--- config.mk ---
export PLATFORM = asap7
export DESIGN_NAME = regdecr_pipe_valrdy
export DESIGN_NICKNAME = d
export VERILOG_FILES = /design/src/rtl/regdecr_pipe_valrdy.sv
export SDC_FILE = /design/constraint.sdc
export NUM_CORES = 1
export LEC_CHECK = 0
export ABC_AREA = 1
export BUFFER_PORTS_ARGS = -buffer_cell BUFx2_ASAP7_75t_R
export CAP_MARGIN = 20
export CORE_UTILIZATION = 56
export CORNER = WC
export CTS_CLUSTER_SIZE = 16
export DETAILED_ROUTE_END_ITERATION = 12
export GPL_TIMING_DRIVEN = 0
export PLACE_DENSITY = 0.81
export SYNTH_ARGS = -nofsm -noshare
export SYNTH_HDL_FRONTEND = slang
export SYNTH_SLANG_ARGS = --single-unit
--- constraint.sdc ---
# times in ps, capacitances in fF
create_clock -name clk -period 440 [get_ports clk]
set_clock_uncertainty 15 [all_clocks]
set_input_delay 44 -clock clk [delete_from_list [all_inputs] [get_ports clk]]
set_output_delay 44 -clock clk [all_outputs]
set_load 1 [all_outputs]
--- src/rtl/regdecr_pipe_valrdy.sv ---
// regdecr_pipe_valrdy: elastic NSTAGES-deep registered decrementer, out_msg = in_msg - NSTAGES (mod 2^NBITS).
// Latency: NSTAGES cycles from input acceptance to out_val; one message per cycle while out_rdy stays high.
// Backpressure: a stage advances when it is empty or the stage ahead advances; bubbles collapse, in_rdy depends combinationally on out_rdy.
//
// Ports:
//   clk, reset           rising-edge clock, synchronous active-high reset
//   in_val/in_rdy/in_msg producer side handshake and data
//   out_val/out_rdy/out_msg consumer side handshake and data (registered)
//   occupancy            number of stages currently holding a valid message
module regdecr_pipe_valrdy #(
  parameter int NBITS   = 8,
  parameter int NSTAGES = 2
) (
  input  logic                         clk,
  input  logic                         reset,
  input  logic                         in_val,
  output logic                         in_rdy,
  input  logic [NBITS-1:0]             in_msg,
  output logic                         out_val,
  input  logic                         out_rdy,
  output logic [NBITS-1:0]             out_msg,
  output logic [$clog2(NSTAGES+1)-1:0] occupancy
);

  localparam int                OCCW = $clog2(NSTAGES + 1);
  localparam logic [NBITS-1:0]  ONE  = NBITS'(1);

  // Per-stage state.
  logic [NSTAGES-1:0] valid_q;
  logic [NBITS-1:0]   data_q [NSTAGES];

  // Advance enables and the message presented to each stage from upstream.
  logic [NSTAGES-1:0] go;
  logic [NSTAGES-1:0] up_valid;
  logic [NBITS-1:0]   up_data [NSTAGES];
  logic [OCCW-1:0]    occ_cnt;

  // A stage may load when it is empty or its occupant moves on this edge.
  // Walking from the output back to stage 0 with a running flag keeps the
  // chain free of self-referencing vector bits.
  always_comb begin
    logic room;
    go   = '0;
    room = out_rdy;
    for (int i = NSTAGES - 1; i >= 0; i--) begin
      room  = !valid_q[i] || room;
      go[i] = room;
    end
  end

  // Stage 0 is fed by the input port, every later stage by its predecessor.
  always_comb begin
    up_valid = '0;
    for (int i = 0; i < NSTAGES; i++) begin
      up_data[i] = '0;
    end
    up_valid[0] = in_val;
    up_data[0]  = in_msg;
    for (int i = 1; i < NSTAGES; i++) begin
      up_valid[i] = valid_q[i-1];
      up_data[i]  = data_q[i-1];
    end
  end

  // Each stage subtracts one as it captures. Data is only rewritten when a
  // valid message arrives, so a stage that empties keeps its old data.
  always_ff @(posedge clk) begin
    if (reset) begin
      valid_q <= '0;
      for (int i = 0; i < NSTAGES; i++) begin
        data_q[i] <= '0;
      end
    end else begin
      for (int i = 0; i < NSTAGES; i++) begin
        if (go[i]) begin
          valid_q[i] <= up_valid[i];
          if (up_valid[i]) begin
            data_q[i] <= up_data[i] - ONE;
          end
        end
      end
    end
  end

  // Occupancy is a population count of the stage valid registers.
  always_comb begin
    occ_cnt = '0;
    for (int i = 0; i < NSTAGES; i++) begin
      occ_cnt = occ_cnt + OCCW'(valid_q[i]);
    end
  end

  assign in_rdy    = go[0] && !reset;
  assign out_val   = valid_q[NSTAGES-1];
  assign out_msg   = data_q[NSTAGES-1];
  assign occupancy = occ_cnt;

  // A stalled output must hold its message until it is taken.
  a_stall_hold : assert property (@(posedge clk)
    (out_val && !out_rdy && !reset) |=> (out_val && $stable(out_msg)));

endmodule

==> summary.md, run 1 <==
| Metric | Value |
|---|---|
| Result of the run | `completed` |
| Total global routing track utilization | `0.0544` |
| Post-placement cell area | `just over 20 µm²` |
| Detailed router's first-iteration violation count | `15` |
| Setup tns final | `0 ps` |
| Worst stage delay on the critical path | `between 100 and 150 ps` |
| Mean area per synthesized cell | `between 0.1 and 0.15 µm²` |
| Portion of total power attributed to the clock network | `0.217` |
| Relative max-transition margin | `0.697` |
| Yosys warning count | `1` |
| Unrepaired setup endpoints after global routing | `false` |
| CTS buffer count | `3` |
| Data required time at the worst endpoint | `381 ps` |
| Layout overhead on the synthesized area | `19.1%` |
| Static leakage | `~230 nW` |
| Internal power of the cells | `approximately 0.000064 W` |
| Switch Pwr | `approximately 0.000030 W` |
| Smallest setup slack after layout | `roughly 70 ps` |
| Die Span Y | `~7.6 µm` |
| Die X-Extent | `approximately 7.6 µm` |
| Count of buffer and inverter cells on the critical path | `1` |
| Global-route wire length before repair | `around 400 µm` |
| Count of buffers added by post-CTS timing repair for setup | `0` |
| Number of synthesized register bits | `18` |
| Hold WS | `3.01 ps` |
| Routed wire length | `around 230 µm` |
| Startpoint class of the critical path | `flop` |
| Core Rows | `20` |
| Peak clock frequency supported by timing | `around 2700 MHz` |
| CP max-delay cell | `DFFHQNx1_ASAP7_75t_R` |
| DR vias | `approximately 1,100` |
| Number of slew-limit violations in the final report | `0` |
| Routed len/inst | `~1.1 µm` |
| Fraction of synthesis flops using an asynchronous set or reset pin | `0` |
| CTS Sinks | `18` |
| Total power per unit cell area | `4520 nW/µm²` |
| Post-route DRC | `0` |
| Top_reg_cell synth | `DFFHQNx1_ASAP7_75t_R` |
| Clock insertion delay at the later pin of the skew report | `just under 70 ps` |
| Die area | `between 50 and 60 µm²` |
| HPWL Detailed | `202 µm` |
| Sequential cell area | `~5.2 µm²` |
| Final Instance Area | `approximately 21 µm²` |
| Count of maximum capacitance violations | `0` |
| Cell count after synthesis | `150` |
| Worst-path cell chain | `NOR2x2 -> AOI21x1 -> BUFx2` |
| Congestion Overflow GR | `0` |
| Final layout net count | `about 190` |
| Area share of and/or/nand/nor cells after synthesis | `0.288` |
| Biggest fanout along the worst timing path | `5` |
| Post-synthesis instance area | `between 15 and 20 µm²` |
| Final setup violating endpoints | `0` |
| Arithmetic-cell share of the synthesized area counting full adders, half adders and majority gates | `0` |
| Clock-pin transition on the worst setup and hold timing paths | `51 ps` |
| Unique masters post-synth | `22` |
| Number of port buffers | `22` |
| Pre-CTS WS | `93.9 ps` |
| Final hold violations | `0` |
| Net Sw Frac | `0.318` |
| Synthesized netlist net count | `162` |
| CP Data Arrival Time | `just over 300 ps` |
| Post-synthesis compound-gate area fraction | `0.222` |
| Via count of the first global-routing pass | `about 1,100` |
| DRT antenna net count | `0` |
| Fin crit period | `~370 ps` |
| Initial core utilization | `0.586` |
| Part of the total power dissipated in sequential elements | `0.478` |
| Leading cell types by total area after synthesis | `DFFHQNx1_ASAP7_75t_R, NAND2x1_ASAP7_75t_R, OAI21x1_ASAP7_75t_R` |
| Via count normalized by instance count | `just over 5` |
| Actual slew at the worst max-slew pin | `97.0 ps` |
| Family with the most delay on the worst path | `flip-flops` |
| XOR/XNOR Fraction of Synth Area | `0.0644` |
| Maximum clock path buffer count | `2` |
| Htree depth | `1` |
| Most frequent cell after synthesis | `NAND2x1_ASAP7_75t_R` |
| Start-to-end type of the worst setup path | `flop to primary output` |
| GP Congestion | `approximately 0.48` |
| Worst Hold Class | `primary input to flop` |
| Maximum number of pins on one net before global-route repair | `11` |
| Count of cells resized by post-cts repair | `0` |
| Router iterations before antenna repair | `2` |
| Fraction of the yosys area taken by sequential cells | `0.301` |
| Number of filler instances in the final layout | `between 150 and 200` |
| Nature of the critical path endpoint | `primary output` |
| Worst IR drop on VDD | `around 0.0026 V` |
| Top cell types by occurrence after synthesis | `NAND2x1_ASAP7_75t_R, INVx1_ASAP7_75t_R, OAI21x1_ASAP7_75t_R` |
| Dominant cell type by area after synthesis | `DFFHQNx1_ASAP7_75t_R` |
| # IOs | `24` |
| Number of diodes | `0` |
| Standard cell core area | `29.7 µm²` |
| CTS root buffer | `BUFx2_ASAP7_75t_R` |
| Share of Yosys cell area claimed by the top area cell type | `0.301` |
| TritonCTS clock tree | `built` |
| Final clock period utilization by the worst path | `0.841` |
| Combinational power share | `0.305` |
| Number of buffers inserted by hold repair at cts | `3` |
| Area taken by multi-input logic gates | `~10 µm²` |
| Dominant combinational cell family by area after synthesis | `simple AND/OR/NAND/NOR gates` |
| Fraction of layout cells with a size suffix above 1 | `0.330` |
cell families after synthesis:
logic type,after synthesis
AOI/OAI and AO/OA,32
xor gates and xnor gates,7
and+or+nand+nor,53
buffers and inverters,40
DFF,18
final cells by class:
cell class                 count  share of cell area
tap                           40              0.0562
multi-input combinational     92               0.483
buffer                        10              0.0365
clock buffer                   4              0.0162
inverter                      30              0.0674
timing repair buffer          25              0.0878
sequential                    18               0.253
worst paths after layout:
kind | from | end | slack (ps) | cells after the start
worst min register to register | data_q[0][11] | data_q[0][11] | 61 | 1
worst max-delay path | valid_q[1] | in_rdy | 70 | 3
worst min-delay path | in_val | valid_q[0] | 3 | 3
worst max register to register | valid_q[0] | data_q[0][11] | 85 | 5
stage by stage:
stage               utilization  std cells  total power, W
floorplan                     -        150       0.0000690
global placement          0.679        212       0.0000745
detailed placement        0.679        212       0.0000750
CTS                       0.698        219       0.0000946
global route              0.698        219       0.0000972
finish                    0.698        219       0.0000939
registers in the layout (all words and copies together), names as in the netlist:
name,count
valid_q,2
data_q,16
worst register-to-register path: stages (launching register included):
cell and delay, ps:
DFFHQNx1_ASAP7_75t_R 120, INVx3_ASAP7_75t_R 38, OAI21x1_ASAP7_75t_R 37, NOR2x1_ASAP7_75t_R 52
INVx1_ASAP7_75t_R 40, OAI22x1_ASAP7_75t_R 28
power groups by stage:
stage	Combinational (W)	Sequential, W	Clock (W)
global placement	0.0000281	0.0000464	0
CTS	0.0000289	0.0000449	0.0000207
floorplan	0.0000228	0.0000463	0
global route	0.0000303	0.0000451	0.0000218
finish	0.0000286	0.0000449	0.0000204
detailed placement	0.0000285	0.0000466	0
routing by layer:
metal	track usage	routed length [µm]
M7	0	0
M6	0	0
M5	0.0306	10
M4	0.0200	19
M3	0.116	119
M2	0.0985	81
cell usage in the layout, fill, tap and decap left out, types with 2 or more instances in the layout:
master,synthesis,routed
NAND2x2_ASAP7_75t_R,2,2
OAI21x1_ASAP7_75t_R,19,19
BUFx3_ASAP7_75t_R,2,2
AOI21x1_ASAP7_75t_R,7,7
AND2x2_ASAP7_75t_R,6,6
DFFHQNx1_ASAP7_75t_R,18,18
OAI22x1_ASAP7_75t_R,3,3
NAND3x1_ASAP7_75t_R,2,2
BUFx2_ASAP7_75t_R,8,36
NOR2x1_ASAP7_75t_R,12,12
NAND2x1_ASAP7_75t_R,29,29
INVx1_ASAP7_75t_R,27,27
XOR2x2_ASAP7_75t_R,6,6
No activity file was read; power rests on OpenSTA's default activity.
==> run 2, diff against run 1 <==
- CORE_ASPECT_RATIO: unset -> 0.5
- CORE_UTILIZATION: 56 -> 50
- PLACE_DENSITY: 0.81 -> 0.77
- clock period: 440 -> 335 ps (I/O delays scaled with it)
==> summary.md, run 2 (synthesized netlist as in run 1, its figures left out) <==
| Metric | Value |
|---|---|
| Result of the run | `finished with violations` |
| Violated checks | `negative setup slack` |
| Maximum clock path buffer count | `2` |
| Htree depth | `1` |
| Number of port buffers | `22` |
| Biggest fanout along the worst timing path | `3` |
| Pre-CTS WS | `-1.61 ps` |
| Worst hold path startpoint | `in_msg[0]` |
| Relative max-transition margin | `0.695` |
| Number of flip-flops in the largest register | `16` |
| # IOs | `24` |
| Routed wire length | `approximately 240 µm` |
| Number of filler instances in the final layout | `206` |
| Die Span Y | `~6 µm` |
| HPWL Detailed | `a little under 200 µm` |
| CTS root buffer | `BUFx2_ASAP7_75t_R` |
| Clock-pin transition on the worst setup and hold timing paths | `44 ps` |
| Worst Hold Class | `primary input to flop` |
| Via count normalized by instance count | `5.26` |
| Total power per unit cell area | `5620 nW/µm²` |
| Initial core utilization | `0.518` |
| Detailed router's first-iteration violation count | `12` |
| Startpoint class of the critical path | `flop` |
| DRT antenna net count | `0` |
| Post-route DRC | `0` |
| Via count of the first global-routing pass | `around 1,100` |
| Count of maximum capacitance violations | `0` |
| Register with the most flip-flops | `data_q` |
| Worst hold path stage count | `4` |
| Total power consumption of the routed design | `between 0.0001 and 0.00015 W` |
| Data required time at the worst endpoint | `~290 ps` |
| Worst IR drop on VDD | `0.00164 V` |
| Largest registers | `data_q x16, valid_q x2` |
| Standard cell core area | `between 30 and 40 µm²` |
| Wire length on M4 | `~19 µm` |
| Smallest setup slack after layout | `-6.14 ps` |
| Fin crit period | `between 300 and 400 ps` |
| Instance count after placement with tap cells included | `a little over 200` |
| CTS Sinks | `18` |
| Clock insertion delay at the later pin of the skew report | `65 ps` |
| Actual slew at the worst max-slew pin | `between 90 and 100 ps` |
| Fraction of layout cells with a size suffix above 1 | `0.374` |
| Unrepaired setup endpoints after global routing | `true` |
| CTS buffer count | `3` |
| Post-Layout Cell Count | `220` |
| GP Congestion | `0.495` |
| DR vias | `1,158` |
| FF-to-FF setup slack | `roughly 9 ps` |
| Setup tns final | `-6.14 ps` |
| Commonest non-fill, non-tap cell in the layout | `BUFx2_ASAP7_75t_R` |
| Most frequent cells in the layout | `BUFx2_ASAP7_75t_R, NAND2x1_ASAP7_75t_R, INVx1_ASAP7_75t_R` |
| Maximum number of pins on one net before global-route repair | `11` |
| Router iterations before antenna repair | `3` |
| Total global routing track utilization | `0.0514` |
| Global-route wire length before repair | `428 µm` |
| Layout overhead on the synthesized area | `23.3%` |
| Peak clock frequency supported by timing | `2930 MHz` |
| Nature of the critical path endpoint | `primary output` |
| Worst reg-to-reg path cell count | `6` |
| Routed len/inst | `approximately 1.1 µm` |
| Final hold violations | `0` |
| Hold WS | `about 1.2 ps` |
| TritonCTS clock tree | `built` |
| Start-to-end type of the worst setup path | `flop to primary output` |
| Die area | `between 60 and 70 µm²` |
| CP Launch Point | `valid_q[1]` |
| M2 WL | `110 µm` |
| Total length of routed M3 wires | `97 µm` |
| Die X-Extent | `around 10 µm` |
| Number of diodes | `0` |
| Congestion Overflow GR | `0` |
| Hold endpoint | `data_q[0][0]` |
| Static leakage | `around 250 nW` |
| Reg2Reg Capture Point | `data_q[0][14]` |
| Core Rows | `15` |
| Number of slew-limit violations in the final report | `0` |
| Final setup violating endpoints | `1` |
| Final layout net count | `204` |
| Final clock period utilization by the worst path | `1.02` |
| CP Data Arrival Time | `between 200 and 300 ps` |
| RR Startpoint | `valid_q[1]` |
run 2: cell types whose count changed in the layout (fill, tap and decap cells not counted):
| cell | previous run | this run |
|---|---|---|
| NOR2x2_ASAP7_75t_R | 1 | 2 |
| NOR2x1_ASAP7_75t_R | 12 | 11 |
| BUFx3_ASAP7_75t_R | 2 | 4 |
| BUFx2_ASAP7_75t_R | 36 | 43 |
| BUFx6f_ASAP7_75t_R | 0 | 2 |
run 2: through the flow:
stage	util	instance area, µm²
finish	0.639	21.5
global placement	0.591	19.9
global route	0.639	21.5
floorplan	-	17.4
CTS	0.626	21.1
detailed placement	0.591	19.9
run 2: report_power, final:
group          switching (W)  leakage, nW  internal, W   total, W
logic              0.0000214          201    0.0000194  0.0000410
registers         0.00000346         49.3    0.0000553  0.0000588
clock network      0.0000139         2.83   0.00000724  0.0000211
run 2: layout make-up:
class                      instances  area (µm²)  share of cell area
buffer                            10       0.787              0.0366
clock buffer                       3       0.219              0.0102
inverter                          30        1.40              0.0651
multi-input combinational         92        10.1               0.469
sequential                        18        5.25               0.244
tap                               30       0.875              0.0407
timing repair buffer              37        2.89               0.134
run 2: per-layer routing:
metal,part of all wire,global-route usage,up-vias
M1,-,-,530
M2,0.46,0.121,568
M3,0.41,0.0914,48
M4,0.080,0.0230,12
M5,0.042,0.0153,0
M6,0,0,0
M7,0,0,-
run 2: critical path: stages, from the launching register on:
cell and delay, ps:
DFFHQNx1_ASAP7_75t_R 109, BUFx3_ASAP7_75t_R 44, XOR2x2_ASAP7_75t_R 49, BUFx3_ASAP7_75t_R 25
run 2: timing repair:
action | 4_1_cts | 5_1_grt
gates cloned | 0 | 0
pin swaps | 1 | 4
setup endpoints to repair | 13 | 17
setup buffers | 5 | 3
hold buffers | 6 | 1
resized for setup | 3 | 4
hold endpoints to repair | 4 | 1
run 2: worst max-delay path by stage:
| stage | slack, ps | end | depth (start not counted) |
|---|---|---|---|
| 6_report | -6 | occupancy[0] | 3 |
| 3_5_place_dp | -2 | data_q[0][11] | 5 |
| 4_1_cts | -4 | occupancy[0] | 3 |
| 3_3_place_gp | 0.4 | data_q[0][11] | 5 |
| 5_1_grt | -14 | occupancy[0] | 3 |
| 2_1_floorplan | 16 | data_q[0][7] | 6 |
==> run 3, diff against run 2 <==
- TNS_END_PERCENT: unset -> 1
==> summary.md, run 3 (synthesized netlist as in run 1, its figures left out) <==
| Metric | Value |
|---|---|
| Result of the run | `finished with violations` |
| Violated checks | `negative setup slack` |
| Clock-pin transition on the worst setup and hold timing paths | `~44 ps` |
| Most frequent cells in the layout | `BUFx2_ASAP7_75t_R, NAND2x1_ASAP7_75t_R, INVx1_ASAP7_75t_R` |
| Clock insertion delay at the later pin of the skew report | `roughly 64 ps` |
| Pre-CTS WS | `-1.61 ps` |
| Post-route DRC | `0` |
| Fraction of layout cells with a size suffix above 1 | `0.360` |
| Relative max-transition margin | `0.739` |
| Core Rows | `15` |
| Smallest setup slack after layout | `-6.84 ps` |
| Router iterations before antenna repair | `2` |
| Layout overhead on the synthesized area | `21.2%` |
| GP Congestion | `roughly 0.49` |
| Final setup violating endpoints | `1` |
| Via count normalized by instance count | `between 5 and 6` |
| Post-placement cell area | `~20 µm²` |
| Number of slew-limit violations in the final report | `0` |
| DRT antenna net count | `0` |
| Final layout net count | `200` |
| Final hold violations | `0` |
| Total global routing track utilization | `0.0511` |
| Largest registers | `data_q x16, valid_q x2` |
| Worst IR drop on VDD | `between 0.0015 and 0.002 V` |
| Global-route wire length before repair | `approximately 430 µm` |
| CTS root buffer | `BUFx2_ASAP7_75t_R` |
| Start-to-end type of the worst setup path | `flop to primary output` |
| Commonest non-fill, non-tap cell in the layout | `BUFx2_ASAP7_75t_R` |
| Htree depth | `1` |
| FF-to-FF setup slack | `4 ps` |
| Nature of the critical path endpoint | `primary output` |
| RR Startpoint | `valid_q[0]` |
| Detailed router's first-iteration violation count | `13` |
| Number of port buffers | `22` |
| HPWL Detailed | `199 µm` |
| Standard cell core area | `approximately 34 µm²` |
| Maximum number of pins on one net before global-route repair | `11` |
| Fin crit period | `approximately 340 ps` |
| Routed wire length | `238 µm` |
| TritonCTS clock tree | `built` |
| Total power per unit cell area | `around 5700 nW/µm²` |
| Reg2Reg Capture Point | `data_q[0][11]` |
| CTS Sinks | `18` |
| Register with the most flip-flops | `data_q` |
| Final clock period utilization by the worst path | `1.02` |
| Setup tns final | `-6.84 ps` |
| Hold endpoint | `data_q[0][0]` |
| Initial core utilization | `0.518` |
| Congestion Overflow GR | `0` |
| Final Instance Area | `~21 µm²` |
| Maximum clock path buffer count | `2` |
| Worst hold path startpoint | `in_msg[0]` |
| Peak clock frequency supported by timing | `~2900 MHz` |
| Data required time at the worst endpoint | `287 ps` |
| Die X-Extent | `around 10 µm` |
| Via count of the first global-routing pass | `1,094` |
| Number of diodes | `0` |
| Biggest fanout along the worst timing path | `3` |
| Worst hold path stage count | `4` |
| Actual slew at the worst max-slew pin | `around 84 ps` |
| DR vias | `1,133` |
| CP Data Arrival Time | `roughly 290 ps` |
| Worst reg-to-reg path cell count | `5` |
| Hold WS | `around 1.8 ps` |
| Unrepaired setup endpoints after global routing | `true` |
| Startpoint class of the critical path | `flop` |
| Die area | `~64 µm²` |
| CTS buffer count | `3` |
| # IOs | `24` |
| Static leakage | `about 250 nW` |
| Number of flip-flops in the largest register | `16` |
| Count of maximum capacitance violations | `0` |
| Routed len/inst | `~1.1 µm` |
| Worst Hold Class | `primary input to flop` |
| Die Span Y | `around 6.2 µm` |
| Layout Utilization | `0.627` |
-- run 3: cell count changes in the layout (fill, tap and decap cells not counted), sizes merged --
| cell | before | now |
|---|---|---|
| BUF | 50 | 46 |
-- run 3: worst max-delay path by stage --
stage / start / endpoint / slack, ps / depth (start not counted)
2_1_floorplan: valid_q[1] / data_q[0][7] / 16 / 6
3_3_place_gp: valid_q[0] / data_q[0][11] / 0.4 / 5
3_5_place_dp: valid_q[0] / data_q[0][11] / -2 / 5
4_1_cts: valid_q[1] / occupancy[0] / -4 / 3
5_1_grt: valid_q[0] / data_q[0][11] / -15 / 5
6_report: valid_q[1] / occupancy[0] / -7 / 3
-- run 3: worst max-delay path: stages (launching register included) --
cell,delay (ps)
DFFHQNx1_ASAP7_75t_R,110
BUFx3_ASAP7_75t_R,45
XOR2x2_ASAP7_75t_R,49
BUFx3_ASAP7_75t_R,25
-- run 3: layout make-up --
class	instances	area, µm²
Buffer	10	0.787
Fill cell	207	12.6
Tap cell	30	0.875
Clock buffer	3	0.219
Inverter	30	1.40
Timing Repair Buffer	33	2.51
Multi-Input combinational cell	92	10.1
Sequential cell	18	5.25
-- run 3: routing by layer --
| metal | vias up | routed length, µm | global-route usage |
|---|---|---|---|
| M2 | 570 | 115 | 0.118 |
| M7 | - | 0 | 0 |
| M3 | 29 | 95 | 0.0925 |
| M6 | 0 | 0 | 0 |
| M4 | 12 | 16 | 0.0230 |
| M1 | 522 | - | - |
| M5 | 0 | 10 | 0.0153 |
-- run 3: what timing repair did --
action | 4_1_cts | 5_1_grt
endpoints found under the hold margin | 4 | 1
hold buffers | 6 | 1
gates resized for setup | 2 | 2
endpoints found under the setup margin | 13 | 17
setup buffers | 3 | 1
pin swaps | 0 | 3
gates cloned | 0 | 0
-- run 3: through the flow --
step | std cells | total power [W]
after global routing | 216 | 0.000124
after CTS | 214 | 0.000120
final | 216 | 0.000120
after detailed placement | 202 | 0.0000985
after global placement | 202 | 0.0000981
after floorplan | 150 | 0.0000906
-- run 3: power by group --
group / switching, W / internal, W / total (W)
combinational: 0.0000212 / 0.0000186 / 0.0000400
sequential: 0.00000354 / 0.0000553 / 0.0000589
clock: 0.0000139 / 0.00000724 / 0.0000211
total: 0.0000386 / 0.0000812 / 0.000120
